**config.mk**
```make
export PLATFORM = asap7
export DESIGN_NAME = fetch_ctl
export DESIGN_NICKNAME = d
export VERILOG_FILES = /design/src/rtl/fetch_pkg.sv /design/src/rtl/fetch_timer.sv /design/src/rtl/fetch_ctl.sv
export SDC_FILE = /design/constraint.sdc
export NUM_CORES = 1
export LEC_CHECK = 0
export ABC_AREA = 0
export BUFFER_PORTS_ARGS = -buffer_cell BUFx2_ASAP7_75t_R
export CORE_MARGIN = 0.5
export CORE_UTILIZATION = 45
export CORNER = TC
export DETAILED_ROUTE_END_ITERATION = 16
export PLACE_DENSITY_LB_ADDON = 0.2
export SYNTH_ARGS = -nofsm -noshare
export SYNTH_HDL_FRONTEND = slang
export SYNTH_HIERARCHICAL = 1
export SYNTH_MINIMUM_KEEP_SIZE = 0
export SYNTH_SLANG_ARGS = --single-unit
```
**constraint.sdc**
```tcl
# times in ps, capacitances in fF
create_clock -name clk -period 660 [get_ports clk]
set_clock_uncertainty 10 [all_clocks]
set_input_delay 132 -clock clk [delete_from_list [all_inputs] [get_ports clk]]
set_output_delay 132 -clock clk [all_outputs]
set_load 2 [all_outputs]
```
**src/rtl/fetch_pkg.sv**
```systemverilog
// Shared FSM state encoding and default parameters for the instruction fetch controller.
package fetch_pkg;

  typedef enum logic [1:0] {
    IDLE  = 2'b00,
    FETCH = 2'b01,
    HOLD  = 2'b10
  } state_t;

  localparam logic [31:0] PC_RESET_DEF    = 32'h0000_0000;
  localparam int unsigned TIMEOUT_CYC_DEF = 255;

endpackage

```
**src/rtl/fetch_timer.sv**
```systemverilog
// Fetch watchdog: counts FETCH cycles without ack, flags the cycle the limit is reached.
// Zero-latency compare on the registered count; clr has priority over tick.
module fetch_timer
  import fetch_pkg::*;
#(
  parameter int unsigned TIMEOUT_CYC = TIMEOUT_CYC_DEF
) (
  input  logic clk,
  input  logic rst_f,
  input  logic clr,
  input  logic tick,
  output logic hit
);

  localparam int unsigned CW = (TIMEOUT_CYC < 2) ? 1 : $clog2(TIMEOUT_CYC + 1);

  logic [CW-1:0] cnt;

  always_ff @(posedge clk or negedge rst_f) begin
    if (!rst_f) begin
      cnt <= '0;
    end else if (clr) begin
      cnt <= '0;
    end else if (tick) begin
      cnt <= cnt + CW'(1);
    end
  end

  // Fires on the tick that takes the count to TIMEOUT_CYC.
  assign hit = tick && (cnt == CW'(TIMEOUT_CYC - 1));

endmodule

```
**src/rtl/fetch_ctl.sv**
```systemverilog
// Instruction fetch controller: IDLE/FETCH/HOLD sequencing, PC and instruction register.
// One cycle from handshake to next request; HOLD stalls on !ir_ready or stall. Option: FETCH_TIMEOUT_EN.
module fetch_ctl
  import fetch_pkg::*;
#(
  parameter logic [31:0] PC_RESET    = PC_RESET_DEF,
  parameter int unsigned TIMEOUT_CYC = TIMEOUT_CYC_DEF
) (
  input  logic        clk,
  input  logic        rst_f,
  input  logic        start,
  input  logic        stall,
  input  logic [31:0] next_pc,
  output logic [31:0] pc_out,
  output logic [31:0] pc_inc,
  output logic        imem_req,
  output logic [31:0] imem_addr,
  input  logic        imem_ack,
  input  logic [31:0] imem_data,
  output logic [31:0] ir_out,
  output logic        ir_valid,
  input  logic        ir_ready,
  output logic        timeout_err
);

  state_t      state;
  state_t      state_nxt;
  logic [31:0] pc_q;
  logic [31:0] ir_q;
  logic        hs;
  logic        tmo_hit;

  assign hs = (state == HOLD) && ir_ready && !stall;

  always_comb begin
    state_nxt = state;
    case (state)
      IDLE:    if (start) state_nxt = FETCH;
      // Ack wins over stall and over a coincident timeout.
      FETCH: begin
        if (imem_ack)     state_nxt = HOLD;
        else if (tmo_hit) state_nxt = IDLE;
      end
      HOLD:    if (hs) state_nxt = FETCH;
      default: state_nxt = IDLE;
    endcase
  end

  always_ff @(posedge clk or negedge rst_f) begin
    if (!rst_f) begin
      state <= IDLE;
      pc_q  <= PC_RESET;
      ir_q  <= '0;
    end else begin
      state <= state_nxt;
      if (state == FETCH && imem_ack) ir_q <= imem_data;
      if (hs)                         pc_q <= next_pc;
    end
  end

  assign pc_out    = pc_q;
  assign pc_inc    = pc_q + 32'd1;
  assign imem_addr = pc_q;
  assign imem_req  = (state == FETCH);
  assign ir_out    = ir_q;
  assign ir_valid  = (state == HOLD);

`ifdef FETCH_TIMEOUT_EN
  logic tmo_err_q;

  fetch_timer #(
    .TIMEOUT_CYC (TIMEOUT_CYC)
  ) u_timer (
    .clk   (clk),
    .rst_f (rst_f),
    .clr   ((state != FETCH) && (state_nxt == FETCH)),
    .tick  ((state == FETCH) && !imem_ack),
    .hit   (tmo_hit)
  );

  always_ff @(posedge clk or negedge rst_f) begin
    if (!rst_f) begin
      tmo_err_q <= 1'b0;
    end else if (tmo_hit) begin
      tmo_err_q <= 1'b1;
    end
  end

  assign timeout_err = tmo_err_q;
`else
  assign tmo_hit     = 1'b0;
  assign timeout_err = 1'b0;
`endif

endmodule

```
==> qor.yml, run 1 <==
outcome:
  status: "completed"
clock_network:
  cts-resized-gates: 0
  ctsHoldBuffers: 0
  clock_path_buffers: 2
  path_clk_slew_ps: 23
  htree_levels: 3
  cts_setup_buffers: 0
  cts_tree: "done"
  cts_made_buffers: 9
  cts_sinks: 66
  ctsRootBufferMaster: "BUFx4"
  insertion_delay_ps: 62
layout:
  insertedDiodeCount: 0
  final_nets: 700
  syn_to_final_growth_pct: 34.94
  post-route-util_pct: 62.61
  nFillCells: 639
  drive_gt1_share_pct: 39.21
route:
  drt_iter0_drc: 58
  wl_um: 1073
  vias: 4132
  dr.pass1.iters: 2
  ant_nets: 0
  vias_per_cell: 5.795
  route.detailed.drc: 0
  wl_per_cell_um: 1.505
global_routing:
  gr-total-overflow: 0
  grt_usage_pct: 9.644
  grt_pass1_vias: 4065
  grt_max_degree: 67
  grt_first_pass_wirelength_um: 1740
floorplan:
  rows: 39
  start_util_pct: 46.40
  dieArea_sq_um: 138.6
  die_width_um: 11.77
  core_area_sq_um: 112.6
  io_pins: 201
  dieHeight_um: 11.77
min_path:
  worst_hold_path.num_cells: 1
  min_path_type: "reg -> reg"
sta:
  fmax_mhz: 1853
  setup_viol: 0
  tns_ps: 0
  finalMaxSlewViolations: 0
  rsz0062_at_grt: "false"
  final_hold_viol_count: 0
  slew-limit-headroom_pct: 32.15
  fin_crit_sh_pct: 81.79
  tightest_slew_ps: 217.1
  min_period_ps: 539.8
logic_synthesis:
  yosysWarnings: 32
  ys_seq_area_share_pct: 47.89
  netlist_instances: 400
  syn_avg_cell_area_sq_um: 0.1306
  syn_area_sq_um: 52.24
  synth_cell_types: 23
  ys_ff_latch: 66
setup_path:
  cp_max_fo: 7
  critical_path_class: "reg -> out"
  required_ps: 518
  startpoint_type: "register"
  endpoint_kind: "output pin"
  critPathArrivalTime_ps: 398
  ff2ff_path_depth: 5
placement:
  port_buffers: 199
  gp_congestion: 0.5437
  place_hpwl_um: 824.5
pwr:
  p_per_area_mw_per_mm2: 11270
  peakVddDrop_mv: 4.686
  p_leak_uw: 0.04480
flow_run:
  max_cap_viol_count: 0
-- metal layers --
metal	routed length, um	share of wire, %	GRT usage (%)
M7	0	0	0
M6	0	0	0
M5	80	7.5	4.835
M4	140	13	4.158
M3	481	45	17.86
M2	370	34	21.25
-- layout by cell type (no fill, tap or decap) --
master,count
AND2x2,6
AND3x1,2
AND4x1,1
AO21x1,69
AOI21x1,6
BUFx10,2
BUFx2,200
BUFx3,2
BUFx4,9
BUFx6f,1
BUFx8,1
DFFASRHQNx1,66
INVx1,68
INVx3,2
INVx4,1
NAND2x1,2
NOR2x1,75
OA21x2,4
OA22x2,1
OAI21x1,2
OR2x2,5
OR3x1,12
OR4x1,12
OR4x2,1
OR5x1,3
TIEHIx1,66
TIELOx1,1
XNOR2x1,1
XNOR2x2,13
XOR2x2,1
-- power by group --
part | switching, uW | internal [uW]
Sequential | 73.6 | 205
Combinational | 207 | 220
Clock | 43.1 | 45.5
-- registers in the layout (all words and copies together) (netlist names) --
signal	count
imem_addr	32
ir_out	32
state	2
-- kinds of logic after synthesis --
kind of cell / after synthesis / synth area share [%]
AOI/OAI and AO/OA: 82 / 14.40
xor gates and xnor gates: 15 / 4.633
buffers and inverters: 116 / 12.39
DFF: 66 / 47.89
other: 2 / 0.1675
and+or+nand+nor: 119 / 20.51
-- Yosys cell counts --
master,n,share of area (%)
AND2x2,6,1.0
AND3x1,2,0.33
AND4x1,1,0.20
AO21x1,69,12
AOI21x1,6,1.3
BUFx2,48,6.7
DFFASRHQNx1,66,48
INVx1,68,5.7
NAND2x1,2,0.33
NOR2x1,75,13
OA21x2,4,0.78
OA22x2,1,0.28
OAI21x1,2,0.45
OR2x2,5,0.84
OR3x1,12,2.0
OR4x1,12,2.3
OR4x2,1,0.22
OR5x1,3,0.67
TIEHIx1,1,0.084
TIELOx1,1,0.084
XNOR2x1,1,0.33
XNOR2x2,13,4.0
XOR2x2,1,0.31
-- stage by stage --
| step | cell area [sq um] | std cells | setup slack, ps | hold slack (ps) | power (uW) |
|---|---|---|---|---|---|
| finish | 70.49 | 713 | 120.2 | 65.72 | 794.3 |
| detailed placement | 68.69 | 697 | 190.1 | 67.26 | 710.8 |
| global route | 70.49 | 713 | 105.5 | 69.62 | 827.0 |
| floorplan | 55.08 | 465 | 219.4 | 64.58 | 577.4 |
| CTS | 70.49 | 713 | 119.0 | 66.13 | 798.5 |
| global placement | 68.69 | 697 | 197.4 | 66.84 | 707.7 |
-- cell type report --
cell class / instances / area (sq um) / share of cell area [%]
Sequential cell: 66 / 25.02 / 35.49
Inverter: 68 / 2.974 / 4.219
Timing Repair Buffer: 202 / 14.83 / 21.03
Tap cell: 78 / 2.274 / 3.226
Tie cell: 67 / 2.931 / 4.157
Multi-Input combinational cell: 216 / 20.66 / 29.31
Clock buffer: 13 / 1.575 / 2.234
Clock inverter: 3 / 0.2333 / 0.3309
-- critical path: stages, from the launching register on --
cell and delay [ps]:
DFFASRHQNx1 82, OR5x1 65, OR4x2 64, NOR2x1 28, AND4x1 45, XNOR2x1 25
BUFx2 25
-- worst paths after layout --
kind / slack [ps] / end / startpoint
worst max-delay path: 120 / pc_inc[26] / imem_addr[0]$_DFFE_PN0P_
worst min-delay path: 66 / state[0]$_DFFE_PN0P_ / state[1]$_DFFE_PN0P_
worst max register to register: 350 / ir_out[8]$_DFFE_PN0P_ / state[0]$_DFFE_PN0P_
worst min register to register: 66 / state[0]$_DFFE_PN0P_ / state[1]$_DFFE_PN0P_
max in group asynchronous: 486 / imem_addr[16]$_DFFE_PN0P_ / rst_f
min in group asynchronous: 101 / ir_out[29]$_DFFE_PN0P_ / rst_f
Power figures use the tool's default switching activity.
==> run 2: changes to the inputs <==
==> constraint.sdc (replaced) <==
# times in ps, capacitances in fF
create_clock -name clk -period 500 [get_ports clk]
set_clock_uncertainty 10 [all_clocks]
set_input_delay 100 -clock clk [delete_from_list [all_inputs] [get_ports clk]]
set_output_delay 100 -clock clk [all_outputs]
set_load 2 [all_outputs]
==> run 2 against run 1 <==
Net effect:
- power rose by 33%
- design area rose by 1.0%
- final cell count rose by 1.3%
- first-iteration DRC count rose by 14%
- critical path type unchanged
- largest power group unchanged
==> qor.yml, run 2 (same netlist as run 1, synthesis figures left out) <==
global_routing:
  gr-total-overflow: 0  # unchanged
  grt_pass1_vias: 4111  # +1.1%
  grt_usage_pct: 9.841  # +0.20 points
  grt_first_pass_wirelength_um: 1768  # +1.6%
  grt_max_degree: 66  # -1.5%
floorplan:
  core_area_sq_um: 112.6  # unchanged
  io_pins: 201  # unchanged
  start_util_pct: 46.40  # unchanged
  die_width_um: 11.77  # unchanged
  dieArea_sq_um: 138.6  # unchanged
  dieHeight_um: 11.77  # unchanged
  rows: 39  # unchanged
flow_run:
  max_cap_viol_count: 0  # unchanged
layout:
  syn_to_final_growth_pct: 36.34
  final_common_cell: "BUFx2"
  insertedDiodeCount: 0  # unchanged
  final_nets: 709  # +1.3%
  register_area_sq_um: 25.02  # unchanged
  final_area_sq_um: 71.22  # +1.0%
  final_cell_mix: "BUFx2, NOR2x1, AO21x1"
  multi_input_area_sq_um: 20.66  # unchanged
  drive_gt1_share_pct: 40.06  # +0.85 points
  nFillCells: 610  # -4.5%
clock_network:
  path_clk_slew_ps: 24  # +2 ps
  insertion_delay_ps: 63  # about the same
  cts_made_buffers: 9  # unchanged
  htree_levels: 3  # unchanged
  cts-resized-gates: 0  # unchanged
  ctsHoldBuffers: 0  # unchanged
  cts_tree: "done"
  cts_sinks: 66  # unchanged
  clock_path_buffers: 2  # unchanged
  ctsRootBufferMaster: "BUFx4"
sta:
  final_hold_viol_count: 0  # unchanged
  tns_ps: 0  # unchanged
  worst_slack_ps: 9.686  # -110.5 ps
  fin_crit_sh_pct: 98.06
  tightest_slew_ps: 257.9  # +40.82 ps
  holdWs_ps: 44.51  # -21.20 ps
  slew-limit-headroom_pct: 19.40  # -13 points
  finalMaxSlewViolations: 0  # unchanged
  fmax_mhz: 2040
  setup_viol: 0  # unchanged
  min_period_ps: 490.3
placement:
  place_hpwl_um: 860.7  # +4.4%
  dp_slack_ps: 63.93  # -126.2 ps
  gp_congestion: 0.5394  # -0.79%
  placed_cell_area_sq_um: 68.69  # unchanged
  port_buffers: 199  # unchanged
pwr:
  total_power_uw: 1059  # +33%
  p_per_area_mw_per_mm2: 14870  # +32%
  p_leak_uw: 0.04592  # +2.5%
  peakVddDrop_mv: 5.431  # +16%
min_path:
  min_path_type: "in -> reg"
setup_path:
  startpoint_type: "register"
  required_ps: 390  # -128 ps
  critical_path_class: "reg -> out"
  cp_max_fo: 7  # unchanged
  endpoint_kind: "output pin"
  r2r_slack_ps: 179  # -171 ps
  critPathArrivalTime_ps: 380  # -17 ps
route:
  m3_length_um: 509  # +5.8%
  vias_per_cell: 5.832  # +0.64%
  vias: 4211  # +1.9%
  dr.pass1.iters: 2  # unchanged
  wl_per_cell_um: 1.536  # +2.1%
  wl_um: 1109  # +3.4%
  m2_length_um: 373  # +0.81%
  drt_iter0_drc: 66  # +14%
  ant_nets: 0  # unchanged
  m4_length_um: 145  # +3.6%
  route.detailed.drc: 0  # unchanged
outcome:
  status: "completed"
[run 2: layer usage]
| metal | GRT usage [%] | vias up | part of all wire, % |
|---|---|---|---|
| M1 | - | 1629 | - |
| M2 | 20.91 | 2141 | 34 |
| M3 | 18.58 | 329 | 46 |
| M4 | 4.773 | 112 | 13 |
| M5 | 4.745 | 0 | 7.3 |
| M6 | 0 | 0 | 0 |
| M7 | 0 | - | 0 |
[run 2: repair_timing]
action                     in CTS  in global routing
setup endpoints to repair       4                  6
pin swaps                       1                  1
setup buffers                   3                  6
[run 2: where the power goes]
group / internal [uW] / switching [uW] / total [uW]
clock: 53.7 / 60.5 / 114
sequential: 270 / 94.3 / 364
combinational: 300 / 280 / 580
[run 2: final cells by class]
class | count | area share (%)
clock inverters | 5 | 0.5937
clock buffers | 11 | 1.863
flip-flops and latches | 66 | 35.13
well taps | 78 | 3.193
tie cells | 67 | 4.115
multi-input cells | 216 | 29.01
inverters | 68 | 4.176
repair buffers | 211 | 21.92
[run 2: final timing paths]
check,from,endpoint,depth (start not counted)
max in group asynchronous,rst_f,imem_addr[14]$_DFFE_PN0P_,2
min,next_pc[3],imem_addr[3]$_DFFE_PN0P_,2
max reg2reg,state[0]$_DFFE_PN0P_,imem_addr[31]$_DFFE_PN0P_,6
max,imem_addr[3]$_DFFE_PN0P_,pc_inc[26],6
min in group asynchronous,rst_f,ir_out[29]$_DFFE_PN0P_,1
min reg2reg,ir_out[29]$_DFFE_PN0P_,ir_out[29]$_DFFE_PN0P_,2
[run 2: stage by stage]
step	instances	utilization, %
finish	722	63.26
global route	722	63.26
CTS	716	62.79
detailed placement	697	61.01
global placement	697	61.01
floorplan	465	-
[run 2: worst max-delay path: stages, from the launching register on]
cell	delay [ps]
DFFASRHQNx1	72
OR5x1	59
OR4x2	63
NOR2x1	28
AND4x1	45
XNOR2x1	25
BUFx2	25
